<file path="config.mk">
export PLATFORM = asap7
export DESIGN_NAME = lc3b_mem_arbiter
export DESIGN_NICKNAME = d
export VERILOG_FILES = /design/src/rtl/lc3b_mem_arbiter.sv
export SDC_FILE = /design/constraint.sdc
export NUM_CORES = 1
export LEC_CHECK = 0
export ABC_AREA = 1
export ABC_CLOCK_PERIOD_IN_PS = 116
export BUFFER_PORTS_ARGS = -buffer_cell BUFx3_ASAP7_75t_R
export CELL_PAD_IN_SITES_DETAIL_PLACEMENT = 1
export CELL_PAD_IN_SITES_GLOBAL_PLACEMENT = 2
export CORE_MARGIN = 1
export CORE_UTILIZATION = 13
export CORNER = BC
export DETAILED_ROUTE_END_ITERATION = 7
export GPL_TIMING_DRIVEN = 0
export PLACE_DENSITY = 0.78
export REMOVE_ABC_BUFFERS = 1
export SLEW_MARGIN = 20
export SYNTH_ARGS = -nofsm -noshare
export SYNTH_HDL_FRONTEND = slang
export SYNTH_SLANG_ARGS = --single-unit
</file>
<file path="constraint.sdc">
# times in ps, capacitances in fF
create_clock -name clk -period 116 [get_ports clk]
set_input_delay 0 -clock clk [delete_from_list [all_inputs] [get_ports clk]]
set_output_delay 0 -clock clk [all_outputs]
set_load 2 [all_outputs]
</file>
<file path="src/rtl/lc3b_mem_arbiter.sv">
// lc3b_mem_arbiter: shares the single LC-3b memory port between instruction fetch and LDR/STR.
// Optional feature macro: LC3B_ARB_ROUND_ROBIN_EN (alternating tie-break instead of data-first).
module lc3b_mem_arbiter (
   input  logic        clk,
   input  logic        reset,
   input  logic        i_read,
   input  logic [15:0] i_address,
   output logic [15:0] i_rdata,
   output logic        i_resp,
   input  logic        d_read,
   input  logic        d_write,
   input  logic [15:0] d_address,
   input  logic [15:0] d_wdata,
   input  logic [1:0]  d_byte_enable,
   output logic [15:0] d_rdata,
   output logic        d_resp,
   output logic        mem_read,
   output logic        mem_write,
   output logic [15:0] mem_address,
   output logic [15:0] mem_wdata,
   output logic [1:0]  mem_byte_enable,
   input  logic [15:0] mem_rdata,
   input  logic        mem_resp
);

   typedef enum logic [1:0] {
      ST_IDLE    = 2'd0,
      ST_SERVE_I = 2'd1,
      ST_SERVE_D = 2'd2
   } state_t;

   state_t r_state;
   state_t w_state_nxt;
   logic   w_i_req;
   logic   w_d_req;
   logic   w_grant_d;

   assign w_i_req = i_read;
   assign w_d_req = d_read | d_write;

   // Read data is broadcast; the matching resp is what qualifies it.
   assign i_rdata = mem_rdata;
   assign d_rdata = mem_rdata;

`ifdef LC3B_ARB_ROUND_ROBIN_EN
   logic r_prio_d;
   logic w_prio_d_nxt;

   assign w_grant_d = w_d_req & (~w_i_req | r_prio_d);

   // Priority pointer: 1 favours data; moves only on completed grants.
   always_ff @(posedge clk or posedge reset) begin
      if (reset) begin
         r_prio_d <= 1'b1;
      end else begin
         r_prio_d <= w_prio_d_nxt;
      end
   end
`else
   assign w_grant_d = w_d_req;
`endif

   // Grant state register.
   always_ff @(posedge clk or posedge reset) begin
      if (reset) begin
         r_state <= ST_IDLE;
      end else begin
         r_state <= w_state_nxt;
      end
   end

   // Next-state and port steering; IDLE outputs match the reset values.
   always_comb begin
      w_state_nxt     = r_state;
      mem_read        = 1'b0;
      mem_write       = 1'b0;
      mem_address     = 16'h0000;
      mem_wdata       = 16'h0000;
      mem_byte_enable = 2'b11;
      i_resp          = 1'b0;
      d_resp          = 1'b0;
`ifdef LC3B_ARB_ROUND_ROBIN_EN
      w_prio_d_nxt    = r_prio_d;
`endif
      case (r_state)
         ST_IDLE: begin
            if (w_grant_d) begin
               w_state_nxt = ST_SERVE_D;
            end else if (w_i_req) begin
               w_state_nxt = ST_SERVE_I;
            end else begin
               w_state_nxt = ST_IDLE;
            end
         end
         ST_SERVE_I: begin
            mem_read    = i_read;
            mem_address = i_address;
            if (!w_i_req) begin
               w_state_nxt = ST_IDLE;
            end else if (mem_resp) begin
               i_resp      = 1'b1;
               w_state_nxt = ST_IDLE;
`ifdef LC3B_ARB_ROUND_ROBIN_EN
               w_prio_d_nxt = 1'b1;
`endif
            end else begin
               w_state_nxt = ST_SERVE_I;
            end
         end
         ST_SERVE_D: begin
            // A simultaneous read and write is treated as a write.
            mem_read        = d_read & ~d_write;
            mem_write       = d_write;
            mem_address     = d_address;
            mem_wdata       = d_wdata;
            mem_byte_enable = d_byte_enable;
            if (!w_d_req) begin
               w_state_nxt = ST_IDLE;
            end else if (mem_resp) begin
               d_resp      = 1'b1;
               w_state_nxt = ST_IDLE;
`ifdef LC3B_ARB_ROUND_ROBIN_EN
               w_prio_d_nxt = 1'b0;
`endif
            end else begin
               w_state_nxt = ST_SERVE_D;
            end
         end
         default: begin
            w_state_nxt = ST_IDLE;
         end
      endcase
   end

endmodule

</file>
==> results, run 1 <==
- At the end of the flow the core is filled with cells to 0.237.
- The number of failing hold endpoints at the final stage was 1.
- The number of instances in the synthesized netlist is 129.
- The floorplan step set the die height to 12.1 um.
- Along the worst path, the maximum fanout reaches 8.
- Counting distinct cell types in the post-synthesis netlist gives 16.
- The largest registers in the layout are r_state (2).
- The peak ir drop on the vdd network is 3.47 mV.
- The most common cell in the synthesized netlist is BUFx2.
- The number of cell rows is 37.
- The commonest cells after synthesis are BUFx2 (34), NAND2x1 (28), NAND2x2 (28).
- The number of remaining DRC errors is 0.
- The total standard cell area after synthesis is 13.3 sq um.
- The wire length per cell is 1.78 um.
- The fraction of synthesis flops using an asynchronous set or reset pin is 1.00.
- Subtracting the final worst setup slack from the clock period gives 161 ps.
- The critical path in this run is classified as flop to output port.
- Setup violations remaining at the end of the flow were counted as 40.
- The register with the most flip-flops in the layout has 2 of them.
- The violation count after the first detailed-route iteration is 11.
- The average via count per standard cell is 4.68.
- The register with the most flip-flops in the final layout is r_state.
- The root buffer cell is BUFx2.
- The fraction of layout cells with a size suffix above 1 is 0.744.
- The wire-length estimate of the detail-placed layout is 397 um.
- The number of global-route vias before repair came to 1460.
- The total iterations of the first detailed-routing run is 2.
- The total leakage power is 18.1 nW.
- The endpoint kind of the worst setup timing path is an output port.
- The largest net degree at the start of global routing is 10.
- The Yosys warning count is 1.
- The clock insertion delay at the later pin of the skew report is 24 ps.
- Counting the buffers created by CTS gives 3.
- For the pin with the worst max-slew slack, the measured transition is 34.4 ps.
- The clock-pin transition on the worst setup and hold timing paths is between 5 and 6 ps.
- The synthesized design contains 2 register bits.
- The number of pins exceeding their max-slew limit in the final report is 0.
- The first global-routing pass estimated 741 um of wire.
- For this run, the post-layout net count is 285.
- The total grt overflow is 0.
- At the worst endpoint, the arrival time is 161 ps.
- The max capacitance violation total is 0.
- The initial utilization of the core area, before any placement, comes to 0.133.
- The floorplan step set the die width to 12.1 um.
- Based on the critical path, the design can be clocked at up to 6220 MHz.
- The number of top-level pins is 142.
- The area taken by multi-input logic gates is 9.26 sq um.
- TritonCTS built the clock tree.
- The global router's overall resource usage is 0.0395.
- The final-layout setup total negative slack is -1508 ps.
- The final period utilization is 1.39.
- In this run the deepest clock path goes through 2 buffers.
- For this run, the leading register cell type out of synthesis is DFFASRHQNx1.
- The area taken by flip-flops and latches is 0.758 sq um.
- The smallest setup slack after layout is -44.8 ps.
- The power per cell area is 18100 mW/mm^2.
- The number of antenna diodes in the final layout is 0.
- The worst setup path is launched from a flop.
- Total power for the finished layout comes to 0.429 mW.
- In this run the tightest slew margin relative to its limit is 0.892.
- The worst path required time is approximately 120 ps.
- Port buffering added 93 buffers.
- Of the synthesized area, sequential elements account for 0.0570.
- The remaining number of nets flagged by the antenna check after routing is 0.
- Across all hold checks on the routed design, the worst slack comes to -1.42 ps.
- The number of clock sinks seen by CTS is 2.
- The detailed router placed 1335 vias in this run.
- The class of the worst hold path is input pin to flop.
- Setup repair after global routing could not meet its margin everywhere.
- CTS built an H-tree with a depth of 1.
- The number of fill cells in the layout is 549.
- At the end of routability-driven placement, the weighted congestion stood at 0.541.
- The cell type contributing the most total cell area after synthesis is NAND2x2.
- The routed design has 506 um of wire.
- The maximum clock skew at final layout is 0.488 ps.
- The flow ran to the end, but the final reports show violations.
- The checks that failed: hold timing, setup timing.
- Dividing the synthesized area by the synthesized cell count gives 0.103 sq um.
- Ranked by total cell area, the synthesized netlist is headed by NAND2x2 (31%), BUFx2 (19%), NAND2x1 (18%).
- The floorplan step defined a die boundary enclosing 147 sq um.
- The region available for standard cell placement spans 100 sq um.
- Relative to the synthesized area, the layout overhead comes to 78.7%.
- The share of synthesized area in the top cell type comes to 0.307.
-- placed cells by master (no fill, tap or decap) --
cell type	count
AND2x2	2
NOR2x2	2
BUFx4f	1
BUFx6f	9
NOR2x1	3
INVx1	5
BUFx2	7
NAND2x1	23
INVx3	1
BUFx12f	2
BUFx3	99
AND4x1	1
NAND2x2	33
AND3x1	17
OAI21x1	1
INVx4	1
DFFASRHQNx1	2
TIEHIx1	2
-- final cells by class --
cell class,count,area share
Clock buffer,3,0.00920
Inverter,7,0.0160
Multi-Input combinational cell,82,0.390
Sequential cell,2,0.0319
Tap cell,74,0.0908
Tie cell,2,0.00368
Timing Repair Buffer,115,0.459
-- timing repair --
action | in CTS | in global routing
gates resized for setup | 12 | 11
endpoints found under the hold margin | 4 | 0
setup buffers | 12 | 2
pin swaps | 9 | 7
endpoints found under the setup margin | 40 | 40
gates cloned | 4 | 0
hold buffers | 4 | 0
-- critical path: stages (launching register included) --
cell and delay (ps):
DFFASRHQNx1 50, BUFx3 22, NOR2x2 10, BUFx6f 19
NAND2x1 9, NAND2x1 8, BUFx3 14
-- through the flow --
step | instance area, sq um | worst slack (ps) | hold WS (ps) | std cells
after global routing | 23.8 | -51.8 | 0.00553 | 285
after detailed placement | 20.5 | -110 | -0.214 | 260
after global placement | 20.5 | -110 | -1.49 | 260
final | 23.8 | -44.8 | -1.42 | 285
after floorplan | 10.2 | -72.0 | -13.1 | 93
after CTS | 23.2 | -44.8 | 0.0843 | 283
-- where the power goes --
group | internal [mW] | switching (mW)
Combinational | 0.199 | 0.160
Clock | 0.0337 | 0.0129
Sequential | 0.0217 | 0.00193
-- path summary, 6_finish.rpt --
| kind | depth (start not counted) | end | slack [ps] | start |
|---|---|---|---|---|
| min in group asynchronous | 5 | r_state[1]$_DFF_PP0_ | 9 | reset |
| hold / removal | 4 | r_state[0]$_DFF_PP0_ | -1 | d_read |
| setup / recovery | 6 | mem_address[15] | -45 | r_state[0]$_DFF_PP0_ |
| max in group asynchronous | 5 | r_state[0]$_DFF_PP0_ | 95 | reset |
| hold reg to reg | 4 | r_state[0]$_DFF_PP0_ | 80 | r_state[1]$_DFF_PP0_ |
| setup reg to reg | 6 | r_state[1]$_DFF_PP0_ | -33 | r_state[0]$_DFF_PP0_ |
-- kinds of logic (layout without fill, tap and decap cells) --
| family | count (synthesis) | after routing | synth area share |
|---|---|---|---|
| compound gates | 1 | 1 | 0.00877 |
| buf+inv | 44 | 125 | 0.265 |
| flops | 2 | 2 | 0.0570 |
| other cells | 1 | 2 | 0.00329 |
| simple gates | 81 | 81 | 0.666 |
-- metal layers --
metal / vias up / wire [um] / GRT usage
M7: - / 0 / 0
M6: 6 / 23 / 0.0196
M5: 28 / 40 / 0.0143
M4: 70 / 92 / 0.0340
M3: 119 / 190 / 0.0655
M2: 588 / 158 / 0.0714
M1: 524 / - / -
No activity file was read; power rests on OpenSTA's default activity.
==> run 2: changes to the inputs <==
--- a/config.mk
+++ b/config.mk
@@ -15,7 +15,7 @@
 export CORNER = BC
 export DETAILED_ROUTE_END_ITERATION = 7
 export GPL_TIMING_DRIVEN = 0
-export PLACE_DENSITY = 0.78
+export PLACE_DENSITY = 0.72
 export REMOVE_ABC_BUFFERS = 1
 export SLEW_MARGIN = 20
 export SYNTH_ARGS = -nofsm -noshare
==> results, run 2 (synthesis results as in run 1) <==
- The most heavily used metal layer in global routing is M2.
- The share of the core filled with cells is 0.238 (+0.000726).
- The area taken by multi-input logic gates is 9.08 sq um (-1.9%).
- The M3 usage came to 0.0637 (-0.00186).
- The arrival time of data at the critical path endpoint is 157 ps (-4 ps).
- The number of clock sinks seen by CTS was 2 (unchanged).
- The wire length of the first global-routing pass is 750 um (+1.2%).
- The detailed-placement wirelength estimate is 393 um (-1.1%).
- The final hold slack is 0.0877 ps (+1.51 ps).
- The number of nets in the final layout is 289 (+1.4%).
- The area taken by flip-flops and latches is 0.758 sq um (unchanged).
- The starting utilization of the core area is 0.133 (unchanged).
- The slew at the pin closest to its max-slew limit is 28.9 ps (-5.54 ps).
- The worst slew slack as a fraction of its limit is 0.910 (+0.0173).
- The final critical path time including I/O delays and setup is 157 ps (-3.64 ps).
- The hold-critical path depth is 0 (-4).
- The sum of routed wire length over all layers is 501 um (-0.99%).
- The number of top-level pins came to 142 (unchanged).
- The smallest setup slack after layout is -41.2 ps (+3.64 ps).
- The number of global-route vias before repair came to 1512 (+3.6%).
- The final standard cell count with taps included and fillers excluded is 289 (+1.4%).
- The run finished, with violations left.
- Setup repair after global routing could not meet its margin everywhere.
- The average via count per standard cell is 4.73 (+0.98%).
- The checks that failed: setup timing.
- The weighted congestion at the end of routability-driven global placement is 0.512 (-5.3%).
- The root buffer cell is BUFx2.
- The M4 usage came to 0.0354 (+0.00135).
- The flip-flop count of the largest register, all copies and words added is 2 (unchanged).
- The clock insertion delay at the later pin of the skew report is 24 ps (about the same).
- The power consumption is 0.425 mW (-1.1%).
- The most critical setup path has its startpoint at r_state[0]$_DFF_PP0_.
- The clock tree from TritonCTS is built.
- The power per cell area is 17800 mW/mm^2 (-1.4%).
- The setup violation total in the final timing report is 40 (unchanged).
- The maximum clock skew at final layout is 0.725 ps (+0.237 ps).
- The worst setup path is captured at an output port.
- The global router's overall resource usage is 0.0403 (+0.000804).
- The startpoint of the worst-slack reg-to-reg timing path is r_state[0]$_DFF_PP0_.
- The largest registers in the layout are r_state (2).
- The largest net degree at the start of global routing is 11 (+1).
- The finished layout cell area came to 23.8 sq um (+0.31%).
- The peak ir drop on the vdd network is 3.19 mV (-8.1%).
- The top cell types in the final layout, fill and taps aside, are BUFx3 (102), NAND2x2 (30), NAND2x1 (26).
- The setup slack after placement is -109 ps (+0.366 ps).
- The placeable core region is 100 sq um (unchanged).
- The instance count after placement with tap cells included was 260 (unchanged).
- The vertical die dimension was 12.1 um (unchanged).
- The max capacitance violation total came to 0 (unchanged).
- The maximum clock insertion buffer count is 2 (unchanged).
- The number of fill cells in the layout is 562 (+2.4%).
- The total iterations of the first detailed-routing run is 2 (unchanged).
- From synthesis to final layout, the design area changed by 79.3%.
- The number of failing hold endpoints at the final stage is 0 (-1).
- The class of the worst hold path is input pin to output port.
- The number of buffers created by CTS is 3 (unchanged).
- The startpoint of the lowest-slack hold path is mem_rdata[0].
- The library cell used most frequently in the layout, excluding fill and tap cells, is BUFx3.
- The worst path required time is 116 ps (about the same).
- The biggest fanout along the worst timing path is 8 (unchanged).
- The fraction of layout cells with a size suffix above 1 came to 0.735 (-0.00919).
- The count of input and output buffers is 93 (unchanged).
- The total grt overflow is 0 (unchanged).
- The violation count after the first detailed-route iteration came to 4 (-7).
- The remaining number of nets flagged by the antenna check after routing is 0 (unchanged).
- The number of remaining DRC errors is 0 (unchanged).
- The wire length per cell is 1.73 um (-2.4%).
- The number of vias after detailed routing is 1367 (+2.4%).
- The number of cell rows was 37 (unchanged).
- The total leakage power is 18.3 nW (+1.2%).
- r_state holds more flip-flops than any other register.
- The final-layout setup total negative slack is -1475 ps (+33.0 ps).
- The depth of the worst register-to-register path came to 6 (unchanged).
- The number of diodes is 0 (unchanged).
- The clock-pin transition on the worst setup and hold timing paths was 5 ps (about the same).
- The kind of critical path is flop to output port.
- The horizontal extent of the die is 12.1 um (unchanged).
- The global routing usage on M2 was 0.0729 (+0.00146).
- The H-tree level count is 1 (unchanged).
- The final period utilization is 1.36 (-0.0314).
- STA classifies the critical path startpoint as a flop.
- The number of pins exceeding their max-slew limit in the final report is 0 (unchanged).
- The area of the die is 147 sq um (unchanged).
- The placed cell area is 20.5 sq um (unchanged).
- The maximum achievable frequency came to 6360 MHz (+2.3%).
-- run 2: what timing repair did --
action                     CTS  global route
hold endpoints to repair     4             0
resized for setup           11             3
setup buffers               16             1
pin swaps                   13             5
cloned                       2             1
setup endpoints to repair   40            40
hold buffers                 6             0
-- run 2: final cells by class --
cell class              instances  share of cell area
tie cells                       2             0.00367
flip-flops and latches          2              0.0318
multi-input cells              82               0.381
well taps                      74              0.0905
repair buffers                119               0.468
clock buffers                   3             0.00917
inverters                       7              0.0159
-- run 2: critical path, stage by stage (launching register included) --
cell and delay, ps:
DFFASRHQNx1 47, BUFx3 22, NOR2x2 11, BUFx6f 18
NAND2x1 9, NAND2x1 9, BUFx3 14
-- run 2: routing by layer --
metal  up-vias  wire [um]
M7           -          0
M6           0         22
M5          30         48
M4          77         91
M3         121        181
M2         607        158
M1         532          -
-- run 2: power breakdown --
part           internal (mW)  total (mW)  switching (mW)  leakage, nW
clock                 0.0337      0.0483          0.0145        0.130
combinational          0.196       0.353           0.157         17.9
sequential            0.0217      0.0234         0.00165        0.222
total                  0.252       0.425           0.173         18.3
-- run 2: worst paths after layout --
check | end | slack [ps]
max in group asynchronous | r_state[0]$_DFF_PP0_ | 95
min in group asynchronous | r_state[1]$_DFF_PP0_ | 9
max | mem_address[1] | -41
max reg2reg | r_state[1]$_DFF_PP0_ | -29
min reg2reg | r_state[0]$_DFF_PP0_ | 80
min | i_rdata[0] | 0.09
==> run 3: changes to the inputs <==
--- a/config.mk
+++ b/config.mk
@@ -15,6 +15,7 @@
 export CORNER = BC
 export DETAILED_ROUTE_END_ITERATION = 7
 export GPL_TIMING_DRIVEN = 0
+export HOLD_SLACK_MARGIN = 6.0
 export PLACE_DENSITY = 0.72
 export REMOVE_ABC_BUFFERS = 1
 export SLEW_MARGIN = 20
==> results, run 3 (synthesis results as in run 1) <==
- The horizontal extent of the die came to 12.1 um (unchanged).
- The net switching component of the power is 0.193 mW (+12%).
- The worst setup path is captured at an output port.
- The fraction of layout cells with a size suffix above 1 was 0.754 (+0.0194).
- The power consumption came to 0.455 mW (+7.2%).
- The number of buffers created by CTS was 3 (unchanged).
- The total leakage power is 19.0 nW (+4.0%).
- The flip-flop count of the largest register, all copies and words added is 2 (unchanged).
- The clock-pin transition on the worst setup and hold timing paths is 5 ps (about the same).
- The placeable core region is 100 sq um (unchanged).
- The worst setup path is launched from a flop.
- The total grt overflow is 0 (unchanged).
- The final critical path time including I/O delays and setup is 157 ps (+0.207 ps).
- The placed cell area came to 20.5 sq um (unchanged).
- The maximum clock insertion buffer count is 2 (unchanged).
- The largest net degree at the start of global routing is 11 (unchanged).
- The wire length of the first global-routing pass was 832 um (+11%).
- The setup slack after placement is -109 ps (unchanged).
- The biggest fanout along the worst timing path came to 8 (unchanged).
- The global router's overall resource usage is 0.0448 (+0.00449).
- The average via count per standard cell is 4.78 (+1.1%).
- The power per cell area came to 18100 mW/mm^2 (+1.9%).
- The count of input and output buffers is 93 (unchanged).
- The sum of routed wire length over all layers is 557 um (+11%).
- The number of clock sinks seen by CTS is 2 (unchanged).
- Setup repair after global routing could not meet its margin everywhere.
- The maximum achievable frequency was 6350 MHz (-0.13%).
- The final reports fail on setup timing.
- The starting utilization of the core area was 0.133 (unchanged).
- The combinational cell fraction of total power is 0.843 (+0.012).
- The weighted congestion at the end of routability-driven global placement is 0.512 (unchanged).
- The library cells used most frequently in the layout, excluding fill and tap cells, are BUFx3 (102), NAND2x2 (30), NAND2x1 (26), BUFx2 (26), AND3x1 (17).
- The remaining number of nets flagged by the antenna check after routing came to 0 (unchanged).
- The vertical die dimension was 12.1 um (unchanged).
- The library cell used most frequently in the layout, excluding fill and tap cells, is BUFx3.
- The smallest setup slack after layout was -41.4 ps (-0.207 ps).
- The number of pins exceeding their max-slew limit in the final report is 0 (unchanged).
- The number of top-level pins is 142 (unchanged).
- The register with the most flip-flops in the final layout is r_state.
- The clock tree from TritonCTS is built.
- The clock insertion delay at the later pin of the skew report was 24 ps (about the same).
- The total iterations of the first detailed-routing run was 2 (unchanged).
- The number of vias after detailed routing is 1464 (+7.1%).
- The number of diodes was 0 (unchanged).
- From synthesis to final layout, the design area changed by 88.6%.
- The number of cell rows was 37 (unchanged).
- The area of the die came to 147 sq um (unchanged).
- The setup violation total in the final timing report is 40 (unchanged).
- The internal power contribution came to 0.262 mW (+4.1%).
- The number of failing hold endpoints at the final stage is 0 (unchanged).
- The kind of critical path is flop to output port.
- The detailed-placement wirelength estimate is 393 um (unchanged).
- The number of global-route vias before repair is 1646 (+8.9%).
- The switching part of the total was 0.424 (+0.0168).
- The max capacitance violation total is 0 (unchanged).
- The number of nets in the final layout came to 306 (+5.9%).
- The proportion of power drawn by flip-flops and latches is 0.051 (-0.004).
- The peak ir drop on the vdd network is 3.19 mV (about the same).
- The final hold slack is 8.63 ps (+8.54 ps).
- The maximum clock skew at final layout is 0.725 ps (unchanged).
- The worst hold path belongs to the class input pin to flop.
- The violation count after the first detailed-route iteration came to 5 (+1).
- The arrival time of data at the critical path endpoint is 157 ps (about the same).
- The H-tree level count is 1 (unchanged).
- The slack of the worst reg-to-reg path came to -29 ps (about the same).
- The run finished, with violations left.
- The wire length per cell is 1.82 um (+5.0%).
- The final period utilization was 1.36 (+0.00178).
- In the final layout, the registers with the most flip-flops are r_state (2).
- The worst path required time is 116 ps (about the same).
- The number of remaining DRC errors is 0 (unchanged).
- The slew at the pin closest to its max-slew limit is 29.2 ps (+0.354 ps).
- The finished layout cell area is 25.1 sq um (+5.2%).
- The worst slew slack as a fraction of its limit is 0.909 (-0.00111).
- The part of the power in the clock network is 0.106 (-0.008).
- The root buffer cell is BUFx2.
## run 3: final cells by class
cell class / count / area [sq um]
clock buffer: 3 / 0.219
fill: 579 / 75.3
inverter: 7 / 0.379
multi-input combinational: 82 / 9.08
sequential: 2 / 0.758
tap: 74 / 2.16
tie: 2 / 0.0875
timing repair buffer: 136 / 12.4
## run 3: per-stage QoR
step           setup TNS [ps]  std cells   util
2_1_floorplan           -1383         93      -
3_3_place_gp            -2433        260  0.204
3_5_place_dp            -2409        260  0.204
4_1_cts                 -1489        304  0.247
5_1_grt                 -1729        306  0.250
6_report                -1486        306  0.250
## run 3: final timing paths
check                                     start              endpoint  cells after the start
max reg2reg                r_state[0]$_DFF_PP0_  r_state[1]$_DFF_PP0_                      6
min in group asynchronous                 reset  r_state[1]$_DFF_PP0_                      5
max                        r_state[0]$_DFF_PP0_        mem_address[1]                      6
min reg2reg                r_state[0]$_DFF_PP0_  r_state[0]$_DFF_PP0_                      5
min                                      d_read  r_state[0]$_DFF_PP0_                      5
max in group asynchronous                 reset  r_state[0]$_DFF_PP0_                      5
## run 3: what timing repair did
| action | CTS | global route |
|---|---|---|
| pin swaps | 13 | 6 |
| hold buffers | 23 | 0 |
| resized for setup | 11 | 3 |
| setup buffers | 16 | 1 |
| endpoints found under the hold margin | 36 | 0 |
| endpoints found under the setup margin | 40 | 40 |
| gates cloned | 2 | 1 |
## run 3: worst max-delay path: stages (launching register included)
cell	delay, ps
DFFASRHQNx1	47
BUFx3	22
NOR2x2	11
BUFx6f	18
NAND2x1	9
NAND2x1	9
BUFx3	14
## run 3: power groups by stage
stage / logic [mW] / registers (mW) / clock network [mW]
after global placement: 0.294 / 0.0302 / 0
after detailed placement: 0.295 / 0.0302 / 0
after floorplan: 0.142 / 0.0292 / 0
after global routing: 0.399 / 0.0235 / 0.0520
final: 0.383 / 0.0234 / 0.0483
after CTS: 0.383 / 0.0234 / 0.0486
## run 3: per-layer routing
layer  vias to the layer above  wire length, um  track usage
M2                         633              179       0.0816
M1                         566                -            -
M7                           -                0            0
M4                          89               84       0.0308
M6                           2               11      0.00896
M5                          18               54       0.0252
M3                         156              226       0.0796
